<file path="src/rtl/trace_tx_scheduler.sv">
// rtl/trace_tx_scheduler.sv - round-robin fetch/memory trace framer onto a byte stream.
// Fetch capture is built only when TRACE_FETCH_EN is defined; otherwise memory events only.
module trace_tx_scheduler #(
  parameter int DEPTH = 4
) (
  input  logic        clk,
  input  logic        reset,
  input  logic        F_valid,
  input  logic [31:0] F_addr,
  input  logic [31:0] F_instr,
  input  logic [31:0] M_addr,
  input  logic        M_WE,
  input  logic        M_RE,
  input  logic [31:0] M_WData,
  input  logic [31:0] M_RData,
  output logic [7:0]  tx_data,
  output logic        tx_valid,
  input  logic        tx_ready,
  output logic [15:0] drop_cnt,
  output logic        busy
);

  localparam int AW = $clog2(DEPTH);
  localparam int CW = AW + 1;
  localparam logic [CW-1:0] FULL = CW'(DEPTH);
  localparam logic GRANT_MEM   = 1'b0;
  localparam logic GRANT_FETCH = 1'b1;

  typedef enum logic {IDLE, SEND} state_t;

  state_t        state_q, state_d;
  logic [71:0]   shift_q, shift_d;
  logic [3:0]    idx_q, idx_d;
  logic          last_grant_q, last_grant_d;
  logic [15:0]   drop_cnt_q, drop_cnt_d;
  logic [16:0]   drop_sum;

  // Memory FIFO entry: {kind[1:0], addr[31:0], data[31:0]}
  logic [65:0]   m_buf_q [DEPTH];
  logic [65:0]   m_buf_d [DEPTH];
  logic [AW-1:0] m_wr_q, m_wr_d, m_rd_q, m_rd_d;
  logic [CW-1:0] m_cnt_q, m_cnt_d;
  logic          m_event, m_push, m_pop, m_drop, m_ne;
  logic [65:0]   m_head;

  logic          f_ne, f_pop, f_drop, grant_fetch;
  logic [63:0]   f_head;

  assign m_event = M_WE | M_RE;
  assign m_ne    = (m_cnt_q != '0);
  assign m_push  = m_event && (m_cnt_q != FULL);
  assign m_drop  = m_event && (m_cnt_q == FULL);
  assign m_head  = m_buf_q[m_rd_q];

`ifdef TRACE_FETCH_EN
  logic [63:0]   f_buf_q [DEPTH];
  logic [63:0]   f_buf_d [DEPTH];
  logic [AW-1:0] f_wr_q, f_wr_d, f_rd_q, f_rd_d;
  logic [CW-1:0] f_cnt_q, f_cnt_d;
  logic          f_push;

  assign f_ne   = (f_cnt_q != '0);
  assign f_push = F_valid && (f_cnt_q != FULL);
  assign f_drop = F_valid && (f_cnt_q == FULL);
  assign f_head = f_buf_q[f_rd_q];

  always_comb begin
    f_buf_d = f_buf_q;
    f_wr_d  = f_wr_q;
    f_rd_d  = f_rd_q;
    if (f_push) begin
      f_buf_d[f_wr_q] = {F_addr, F_instr};
      f_wr_d          = f_wr_q + 1'b1;
    end
    if (f_pop) f_rd_d = f_rd_q + 1'b1;
    f_cnt_d = f_cnt_q + CW'(f_push) - CW'(f_pop);
  end

  always_ff @(posedge clk) begin
    f_buf_q <= f_buf_d;
    if (reset) begin
      f_wr_q  <= '0;
      f_rd_q  <= '0;
      f_cnt_q <= '0;
    end else begin
      f_wr_q  <= f_wr_d;
      f_rd_q  <= f_rd_d;
      f_cnt_q <= f_cnt_d;
    end
  end
`else
  logic unused_fetch;
  assign f_ne         = 1'b0;
  assign f_drop       = 1'b0;
  assign f_head       = '0;
  assign unused_fetch = ^{F_valid, F_addr, F_instr, f_pop};
`endif

  // On a tie the source not served last wins; a lone non-empty source always wins.
  assign grant_fetch = f_ne && (!m_ne || (last_grant_q == GRANT_MEM));

  always_comb begin
    m_buf_d = m_buf_q;
    m_wr_d  = m_wr_q;
    m_rd_d  = m_rd_q;
    if (m_push) begin
      m_buf_d[m_wr_q] = {M_WE, M_RE, M_addr, (M_WE ? M_WData : M_RData)};
      m_wr_d          = m_wr_q + 1'b1;
    end
    if (m_pop) m_rd_d = m_rd_q + 1'b1;
    m_cnt_d    = m_cnt_q + CW'(m_push) - CW'(m_pop);
    drop_sum   = {1'b0, drop_cnt_q} + 17'(m_drop) + 17'(f_drop);
    drop_cnt_d = drop_sum[16] ? 16'hFFFF : drop_sum[15:0];
  end

  always_comb begin
    state_d      = state_q;
    shift_d      = shift_q;
    idx_d        = idx_q;
    last_grant_d = last_grant_q;
    m_pop        = 1'b0;
    f_pop        = 1'b0;
    case (state_q)
      IDLE: begin
        if (f_ne || m_ne) begin
          state_d = SEND;
          idx_d   = 4'd0;
          if (grant_fetch) begin
            shift_d      = {8'hF0, f_head};
            f_pop        = 1'b1;
            last_grant_d = GRANT_FETCH;
          end else begin
            shift_d      = {8'hA0 | {6'b0, m_head[65:64]}, m_head[63:0]};
            m_pop        = 1'b1;
            last_grant_d = GRANT_MEM;
          end
        end
      end
      SEND: begin
        if (tx_ready) begin
          shift_d = {shift_q[63:0], 8'h00};
          idx_d   = idx_q + 4'd1;
          if (idx_q == 4'd8) state_d = IDLE;
        end
      end
      default: state_d = IDLE;
    endcase
  end

  always_ff @(posedge clk) begin
    m_buf_q <= m_buf_d;
    if (reset) begin
      state_q      <= IDLE;
      shift_q      <= '0;
      idx_q        <= '0;
      last_grant_q <= GRANT_MEM;
      drop_cnt_q   <= '0;
      m_wr_q       <= '0;
      m_rd_q       <= '0;
      m_cnt_q      <= '0;
    end else begin
      state_q      <= state_d;
      shift_q      <= shift_d;
      idx_q        <= idx_d;
      last_grant_q <= last_grant_d;
      drop_cnt_q   <= drop_cnt_d;
      m_wr_q       <= m_wr_d;
      m_rd_q       <= m_rd_d;
      m_cnt_q      <= m_cnt_d;
    end
  end

  // The shift register is all-zero whenever IDLE, so tx_data reads 8'h00 there.
  always_comb begin
    tx_valid = (state_q == SEND);
    tx_data  = shift_q[71:64];
    busy     = (state_q != IDLE) || m_ne || f_ne;
    drop_cnt = drop_cnt_q;
  end

endmodule
</file>
<file path="config.mk">
export PLATFORM = asap7
export DESIGN_NAME = trace_tx_scheduler
export DESIGN_NICKNAME = d
export VERILOG_FILES = /design/src/rtl/trace_tx_scheduler.sv
export SDC_FILE = /design/constraint.sdc
export NUM_CORES = 1
export LEC_CHECK = 0
export ABC_AREA = 1
export ABC_CLOCK_PERIOD_IN_PS = 869
export BUFFER_PORTS_ARGS = -buffer_cell BUFx4_ASAP7_75t_R
export CORE_MARGIN = 3
export CORE_UTILIZATION = 25
export CORNER = TC
export CTS_CLUSTER_DIAMETER = 10
export DETAILED_ROUTE_END_ITERATION = 6
export PLACE_DENSITY = 0.41
export REMOVE_ABC_BUFFERS = 1
export SYNTH_ARGS = -nofsm -noshare
export SYNTH_HDL_FRONTEND = slang
export SYNTH_SLANG_ARGS = --single-unit
</file>
<file path="constraint.sdc">
# times in ps, capacitances in fF
create_clock -name clk -period 869 [get_ports clk]
set_clock_uncertainty 15 [all_clocks]
set_input_delay 130.35 -clock clk [delete_from_list [all_inputs] [get_ports clk]]
set_output_delay 130.35 -clock clk [all_outputs]
set_load 5 [all_outputs]
</file>
==> results.yml, run 1 <==
route:
  postRouteAntennaNets: 0
  wl_per_cell_microns: 2.56
  drt-initial-drc-count: 207
  drc: 0
  dr_wl_m3_mm: 2.46
  wl_m4_microns: 385
  routed_wirelength_mm: 5.65
  drt-m2-wl_mm: 2.55
  viasPerCell: 6.97
  highest_layer: "M5"
  firstDrtPassIters: 4
  route.vias.total: 15400
die:
  ios: 192
  core_area_sq_um: 954
  die_width_microns: 37.1
  dieArea_sq_um: 1370
  rows: 114
  die-height_microns: 37.1
  start_util_pct: 25.3
min_path:
  hold_path_class: "in -> reg"
  worstHoldStart: "M_addr[12]"
synth:
  seq_area_frac_synth_pct: 44.0
  synth.cell_area_sq_um: 241
  avgSynthCellArea_sq_um: 0.128
  synth_comb_area_leader: "compound AO/OA/AOI/OAI gates"
  yosysWarnings: 1
  ys_types: 29
  synth_commonest_cells: "AO21x1, DFFHQNx1, NOR2x1, BUFx2, OA21x2"
  synth-main-ff-cell: "DFFHQNx1"
  yosysTopAreaCell: "DFFHQNx1"
  synth-simple-area-share_pct: 18.7
  synthMostInstantiatedCell: "AO21x1"
  synth_compound_area_share_pct: 30.5
  synth_seq_cells: 364
  ys_async_sr_fraction_pct: 0
  synthCells: 1878
  ys_top_cells_by_area: "DFFHQNx1, AO21x1, NOR2x1"
  synth_xor_area_share_pct: 0.665
  synth_top_area_share_pct: 44.0
  synth_adder_area_share_pct: 0.0846
global_routing:
  grt_usage_pct: 4.75
  grt_pass1_vias: 14300
  overflow: 0
  grt_max_degree: 105
  grt_pass1_wl_mm: 8.41
worst_setup_path:
  end_kind: "flip-flop"
  startpoint_type: "flip-flop"
  cp_max_fo: 63
  path_class: "reg -> reg"
  cp.required_ps: 938
  cp.arrival_ps: 712
  crit_path_start: "tx_valid$_SDFF_PP0_"
  r2r_start: "tx_valid$_SDFF_PP0_"
pwr:
  seqPwrFrac_pct: 41.8
  vdd_ir_drop_max_mv: 1.98
  leakagePower_nw: 222
  p_per_area_nw_per_um2: 9800
  combPwrFrac_pct: 38.8
  clkPwrFrac_pct: 19.4
  netSwitchingPower_w: 0.000869
  switching_share_pct: 33.2
  p_int_w: 0.00175
  power.total_w: 0.00262
cells_and_area:
  finalNetCount: 2063
  diodes: 0
  drive_above_1_share_pct: 18.5
  syn2layout_area_growth_pct: 10.8
cts:
  cts_sinks: 364
  cts_hold_buf: 0
  cts-htree-levels: 1
  insertion_delay_ps: 105
  cts-root-buf: "BUFx8"
  clk_pin_slew_ps: 17
  cts_made_buffers: 28
  cts_setup_buffers: 0
  cts-resized-gates: 0
  clock_path_buffers: 3
  cts_tree: "done"
timing:
  period_share_pct: 74.0
  tns_ps: 0
  finalSetupViolations: 0
  worst_slew_pin_slew_ps: 298
  period_minus_slack_ps: 643
  max-slew-margin-rel_pct: 6.91
  clock.fmax_mhz: 1560
  hold_violations: 0
  drv_slew: 0
  rsz0062_at_grt: "false"
placement:
  dp_hpwl_mm: 3.43
  gp_congestion: 0.524
  portBuffers: 126
run_status:
  outcome: "finished, final reports clean"
job:
  cap_viol_max_count: 0
-- cell usage in the layout (no fill, tap or decap), drive strengths merged, types with 2 or more instances in the layout --
cell and count:
AND2 50, AND3 20, AND4 2, AO21 612
AO22 4, AOI21 82, AOI221 2, BUF 184
CKINVDC 6, DFFHQN 364, INV 62, NAND2 66
NAND3 8, NOR2 342, NOR3 4, OA21 83
OA211 3, OAI21 5, OR3 5, OR4 2
XOR2 10
-- worst max-delay path, cell delays in order, from the launching register on --
cell and delay (ps):
DFFHQNx3 139, NAND2x1 144, AND2x2 86, BUFx6f 46
BUFx24 51, AO21x1 34, OA21x2 21
-- logic make-up (layout without fill, tap and decap cells) --
group,count (synthesis),in the layout
AOI/OAI and AO/OA,791,791
xor gates and xnor gates,10,10
adders and majority gates,1,1
buffers and inverters,212,252
DFF,364,364
and+or+nand+nor,500,500
-- state kept, by name (all words and copies together) (netlist names) --
register,flops
m_buf_q,264
idx_q,4
m_wr_q,2
drop_cnt,16
tx_valid,1
m_rd_q,2
shift_q,72
m_cnt_q,3
-- worst paths after layout --
path | endpoint | depth (start not counted) | slack, ps
worst min-delay path | m_buf_q[44]$_DFFE_PP_ | 2 | 42
worst max-delay path | shift_q[15]$_SDFFE_PP0P_ | 6 | 226
worst min register to register | drop_cnt[15]$_SDFF_PP0_ | 1 | 43
worst max register to register | shift_q[15]$_SDFFE_PP0P_ | 6 | 226
-- layout make-up --
class | instances | area (sq um)
fillers | 4183 | 687
clock buffers | 40 | 11.8
clock inverters | 12 | 2.61
multi-input cells | 1302 | 120
inverters | 56 | 2.54
well taps | 286 | 8.34
flip-flops and latches | 364 | 106
repair buffers | 144 | 15.4
-- power groups by stage --
stage	sequential (W)	clock [W]	combinational (W)
after global routing	0.00111	0.000534	0.00108
final	0.00109	0.000508	0.00102
after CTS	0.00110	0.000518	0.00102
after floorplan	0.00111	0	0.000913
after global placement	0.00111	0	0.00101
after detailed placement	0.00111	0	0.00102
-- metal layers --
layer	up-vias	GRT usage [%]
M6	0	0
M4	114	1.56
M2	8442	11.5
M1	6322	-
M3	481	8.80
M5	0	1.35
M7	-	0
-- metrics by stage --
step	area [sq um]	cells	setup WS [ps]	util [%]	hold slack [ps]
2_1_floorplan	229	1722	-220	-	38.6
3_3_place_gp	252	2151	281	26.4	43.3
3_5_place_dp	252	2151	285	26.4	43.1
4_1_cts	267	2203	280	28.0	33.9
5_1_grt	267	2204	207	28.0	33.7
6_report	267	2204	226	28.0	42.0
(Power assumes the default switching activity.)
==> run 2: changes to the inputs <==
- ABC_CLOCK_PERIOD_IN_PS: 869 -> 583
- PLACE_DENSITY: 0.41 -> 0.42
- clock period: 869 -> 583 ps (I/O delays scaled with it)
==> run 2 against run 1 <==
Against the previous run: combinational power grew 52%; hold slack lost 35 ps; fmax grew 44%; die area is the same; sequential share of layout area shrank 0.20 points; setup slack lost 89 ps; register-to-register slack lost 89 ps; largest cell class unchanged; largest power group unchanged.
==> results.yml, run 2 (synthesized netlist as in run 1, its figures left out) <==
run_status:
  outcome: "finished, final reports clean"
worst_setup_path:
  r2r_start: "tx_valid$_SDFF_PP0_"
  cp.required_ps: 653
  startpoint_type: "flip-flop"
  crit_path_start: "tx_valid$_SDFF_PP0_"
  ff2ff_path_depth: 6
  reg2reg_slack_ps: 137
  endpoint: "shift_q[66]$_SDFFE_PP0P_"
  path_class: "reg -> reg"
  cp.arrival_ps: 516
  cp_max_fo: 101
  end_kind: "flip-flop"
  rr_endpoint: "shift_q[66]$_SDFFE_PP0P_"
pwr:
  p_int_w: 0.00257
  clkPwrFrac_pct: 18.5
  p_per_area_nw_per_um2: 14400
  switching_share_pct: 33.4
  combPwrFrac_pct: 40.3
  seqPwrFrac_pct: 41.3
  leakagePower_nw: 224
  vdd_ir_drop_max_mv: 5.49
  netSwitchingPower_w: 0.00129
placement:
  portBuffers: 126
  dp_hpwl_mm: 3.40
  gp_congestion: 0.522
  post-place-ws_ps: 137
global_routing:
  grt_max_degree: 127
  grt_pass1_wl_mm: 8.43
  grt_usage_pct: 4.73
  grt_pass1_vias: 14600
  overflow: 0
cts:
  cts-root-buf: "BUFx8"
  cts_made_buffers: 28
  cts_tree: "done"
  clock_path_buffers: 3
  clk_pin_slew_ps: 16
  cts-htree-levels: 1
  cts_sinks: 364
  insertion_delay_ps: 99
die:
  die-height_microns: 37.1
  rows: 114
  ios: 192
  start_util_pct: 25.3
  dieArea_sq_um: 1370
  die_width_microns: 37.1
  core_area_sq_um: 954
cells_and_area:
  final_cell_mix: "AO21x1, DFFHQNx1, NOR2x1"
  syn2layout_area_growth_pct: 11.3
  diodes: 0
  postLayoutCoreUtil_pct: 28.1
  drive_above_1_share_pct: 19.9
  finalNetCount: 2097
  final_common_cell: "AO21x1"
  largest_register_ffs: 264
  top_register: "m_buf_q"
timing:
  worst_slew_pin_slew_ps: 261
  timing.final.ws_setup_ps: 137
  clock.fmax_mhz: 2240
  period_minus_slack_ps: 446
  max-slew-margin-rel_pct: 18.4
  tns_ps: 0
  finalSetupViolations: 0
  hold_violations: 0
  period_share_pct: 76.6
  rsz0062_at_grt: "false"
  drv_slew: 0
route:
  drt-initial-drc-count: 266
  firstDrtPassIters: 5
  route.vias.total: 15700
  wl_per_cell_microns: 2.50
  postRouteAntennaNets: 0
  dr_wl_m3_mm: 2.47
  drc: 0
  drt-m2-wl_mm: 2.58
  wl_m4_microns: 368
  routed_wirelength_mm: 5.60
  viasPerCell: 7.04
min_path:
  hold_path_class: "in -> reg"
job:
  cap_viol_max_count: 0
## run 2: repair_timing
| action | in CTS | in global routing |
|---|---|---|
| hold buffers | 30 | 1 |
| setup buffers | 0 | 0 |
| endpoints found under the hold margin | 105 | 2 |
| gates resized for setup | 0 | 0 |
## run 2: power by group through the flow
stage	clock [W]	combinational, W	sequential [W]
floorplan	0	0.00136	0.00165
global placement	0	0.00155	0.00161
detailed placement	0	0.00156	0.00162
CTS	0.000727	0.00157	0.00159
global route	0.000750	0.00165	0.00161
finish	0.000712	0.00155	0.00159
## run 2: how the worst min path moves through the flow
| stage | depth (start not counted) | slack [ps] | from | to |
|---|---|---|---|---|
| 2_1_floorplan | 1 | 39 | drop_cnt[15]$_SDFF_PP0_ | drop_cnt[15]$_SDFF_PP0_ |
| 3_3_place_gp | 1 | 42 | drop_cnt[15]$_SDFF_PP0_ | drop_cnt[15]$_SDFF_PP0_ |
| 3_5_place_dp | 1 | 43 | drop_cnt[15]$_SDFF_PP0_ | drop_cnt[15]$_SDFF_PP0_ |
| 4_1_cts | 2 | 0.6 | M_addr[3] | m_buf_q[101]$_DFFE_PP_ |
| 5_1_grt | 2 | 0.5 | M_addr[3] | m_buf_q[101]$_DFFE_PP_ |
| 6_report | 2 | 7 | M_addr[3] | m_buf_q[101]$_DFFE_PP_ |
## run 2: per-stage QoR
| step | area, sq um | instances | hold WS [ps] | power, W |
|---|---|---|---|---|
| floorplan | 229 | 1722 | 38.6 | 0.00301 |
| global placement | 253 | 2155 | 42.4 | 0.00317 |
| detailed placement | 253 | 2155 | 43.0 | 0.00318 |
| CTS | 268 | 2236 | 0.622 | 0.00389 |
| global route | 268 | 2237 | 0.483 | 0.00401 |
| finish | 268 | 2237 | 7.36 | 0.00386 |
## run 2: cell type report
cell class | count | area, sq um
Tap cell | 286 | 8.34
Inverter | 56 | 2.54
Clock buffer | 38 | 10.8
Sequential cell | 364 | 106
Fill cell | 4198 | 686
Multi-Input combinational cell | 1302 | 120
Timing Repair Buffer | 178 | 18.1
Clock inverter | 13 | 2.25
## run 2: layer usage
metal | GRT usage [%] | share of wire, % | vias to the layer above
M5 | 1.12 | 3.4 | 0
M4 | 1.41 | 6.6 | 101
M2 | 11.6 | 46 | 8704
M3 | 8.89 | 44 | 546
M6 | 0 | 0 | 0
M7 | 0 | 0 | -
M1 | - | - | 6389
## run 2: worst max-delay path, stage by stage (launching register included)
cell and delay (ps):
DFFHQNx3 71, BUFx6f 58, NAND2x1 43, AND2x2 85, BUFx6f 58, AO22x1 35
AND2x2 20
==> run 3: changes to the inputs <==
- ABC_AREA: 1 -> 0
- ABC_CLOCK_PERIOD_IN_PS: 583 -> 410
- clock period: 583 -> 410 ps (I/O delays scaled with it)
==> run 3 against run 2 <==
Against the previous run: utilization rose by 0.51 points; register-to-register slack got worse by 120 ps; die area rose by 0.26%; sequential power rose by 45%; critical endpoint is now m_buf_q[68]$_DFFE_PP_.
==> results.yml, run 3 <==
placement:
  gp_congestion: 0.530
  portBuffers: 126
  dp_hpwl_mm: 3.56
  placed_cell_area_sq_um: 255
  placedCellCount: 2090
die:
  dieArea_sq_um: 1380
  die-height_microns: 37.1
  core_area_sq_um: 956
  ios: 192
  die_width_microns: 37.1
  start_util_pct: 25.3
  rows: 114
timing:
  clock.fmax_mhz: 2540
  worst_slew_pin_slew_ps: 238
  period_minus_slack_ps: 393
  whs_ps: 7.74
  drv_slew: 0
  max-slew-margin-rel_pct: 25.6
  period_share_pct: 95.9
  rsz0062_at_grt: "false"
  tns_ps: 0
  hold_violations: 0
  finalSetupViolations: 0
global_routing:
  grt_pass1_vias: 15000
  grt_usage_pct: 4.98
  grt_pass1_wl_mm: 8.81
  use_m2_pct: 12.1
  gr-usage-m3_pct: 9.71
  grt_max_degree: 98
  global_route.usage.m4_pct: 1.27
  grt-busiest-layer: "M2"
  overflow: 0
cts:
  cts-root-buf: "BUFx8"
  clock_path_buffers: 3
  clk_pin_slew_ps: 16
  cts-htree-levels: 1
  cts_setup_buffers: 0
  cts_tree: "done"
  insertion_delay_ps: 99
  cts-resized-gates: 0
  cts_sinks: 364
  cts_made_buffers: 26
  cts_hold_buf: 81
synth:
  avgSynthCellArea_sq_um: 0.134
  synthMostInstantiatedCell: "AO21x1"
  synth_commonest_cells: "AO21x1, DFFHQNx1, OA21x2, NAND2x1, AND2x2"
  synth-main-ff-cell: "DFFHQNx1"
  ys_types: 31
  yosysWarnings: 1
  seq_area_frac_synth_pct: 43.9
  synth_seq_cells: 364
  ys_async_sr_fraction_pct: 0
  yosysTopAreaCell: "DFFHQNx1"
  ys_top_cells_by_area: "DFFHQNx1, AO21x1, OA21x2"
  synthCells: 1812
  synth.cell_area_sq_um: 242
  synth_top_area_share_pct: 43.9
cells_and_area:
  finalNetCount: 2080
  final_common_cell: "AO21x1"
  postLayoutCoreUtil_pct: 28.7
  fin_cells: 2219
  finish.instance_area_sq_um: 274
  top_register: "m_buf_q"
  largest_register_ffs: 264
  syn2layout_area_growth_pct: 13.2
  drive_above_1_share_pct: 36.9
  multi_input_comb_area_sq_um: 122
  diodes: 0
  num-fill-cells: 4226
  regArea_sq_um: 106
  final_cell_mix: "AO21x1, DFFHQNx1, OA21x2"
worst_setup_path:
  cpMostUsedCell: "NAND2x1"
  critPathTopFamily: "simple AND/OR/NAND/NOR gates"
  r2r_start: "m_cnt_q[1]$_SDFF_PP0_"
  cp_max_fo: 64
  cp_slowest_cell: "DFFHQNx1"
  crit_chain: "NAND2x1 -> OAI22x1 -> OR3x1 -> BUFx10 -> NAND2x1 -> OA21x2"
  path_class: "reg -> reg"
  crit_path_start: "m_cnt_q[1]$_SDFF_PP0_"
  cp.required_ps: 479
  timing.critical_path.buf_inv: 1
  slowest_delay_ps: 71
  cp.arrival_ps: 462
  end_kind: "flip-flop"
  startpoint_type: "flip-flop"
route:
  drc: 0
  postRouteAntennaNets: 0
  wl_m4_microns: 406
  firstDrtPassIters: 4
  wl_per_cell_microns: 2.68
  viasPerCell: 7.23
  dr_wl_m3_mm: 2.72
  route.vias.total: 16000
  routed_wirelength_mm: 5.94
  drt-initial-drc-count: 247
  drt-m2-wl_mm: 2.65
pwr:
  p_per_area_nw_per_um2: 20600
  vdd_ir_drop_max_mv: 6.38
  leakagePower_nw: 229
min_path:
  hold_path_class: "in -> reg"
  worstHoldStart: "M_RData[1]"
run_status:
  outcome: "finished, final reports clean"
job:
  cap_viol_max_count: 0
run 3: metal layers:
metal  share of wire (%)  vias up
M1                     -     6369
M2                    45     8985
M3                    46      565
M4                   6.8      116
M5                   2.9        0
M6                     0        0
M7                     0        -
run 3: stage by stage:
stage | worst slack (ps) | power (W)
after floorplan | -555 | 0.00440
after global placement | 38.1 | 0.00471
after detailed placement | 36.9 | 0.00473
after CTS | 2.90 | 0.00570
after global routing | 4.59 | 0.00587
final | 16.6 | 0.00565
run 3: cell families after synthesis:
logic type	synth area share, %
and+or+nand+nor	19.8
DFF	43.9
xor gates and xnor gates	0.862
AOI/OAI and AO/OA	29.7
buffers and inverters	5.72
adders and majority gates	0.0844
run 3: path summary, 6_finish.rpt:
kind,end,slack [ps],cells after the start
setup / recovery,m_buf_q[68]$_DFFE_PP_,17,6
hold / removal,m_buf_q[67]$_DFFE_PP_,8,3
setup reg to reg,m_buf_q[68]$_DFFE_PP_,17,6
hold reg to reg,m_buf_q[65]$_DFFE_PP_,38,1
run 3: cell type report:
cell class              count  share of cell area, %
clock buffers              36                   3.56
clock inverters            12                   1.06
inverters                  39                  0.655
multi-input cells        1245                   44.5
flip-flops and latches    364                   38.8
well taps                 286                   3.05
repair buffers            237                   8.36
run 3: power by group:
group          internal [W]  switching (W)  leakage, nW
Combinational       0.00131        0.00105          129
Clock              0.000525       0.000448         17.3
Sequential          0.00198       0.000337         82.9
run 3: worst min-delay path: cells and delay by family:
kind                   cells  cell delay, ps
buffers and inverters      1              21
AOI/OAI and AO/OA          2              53
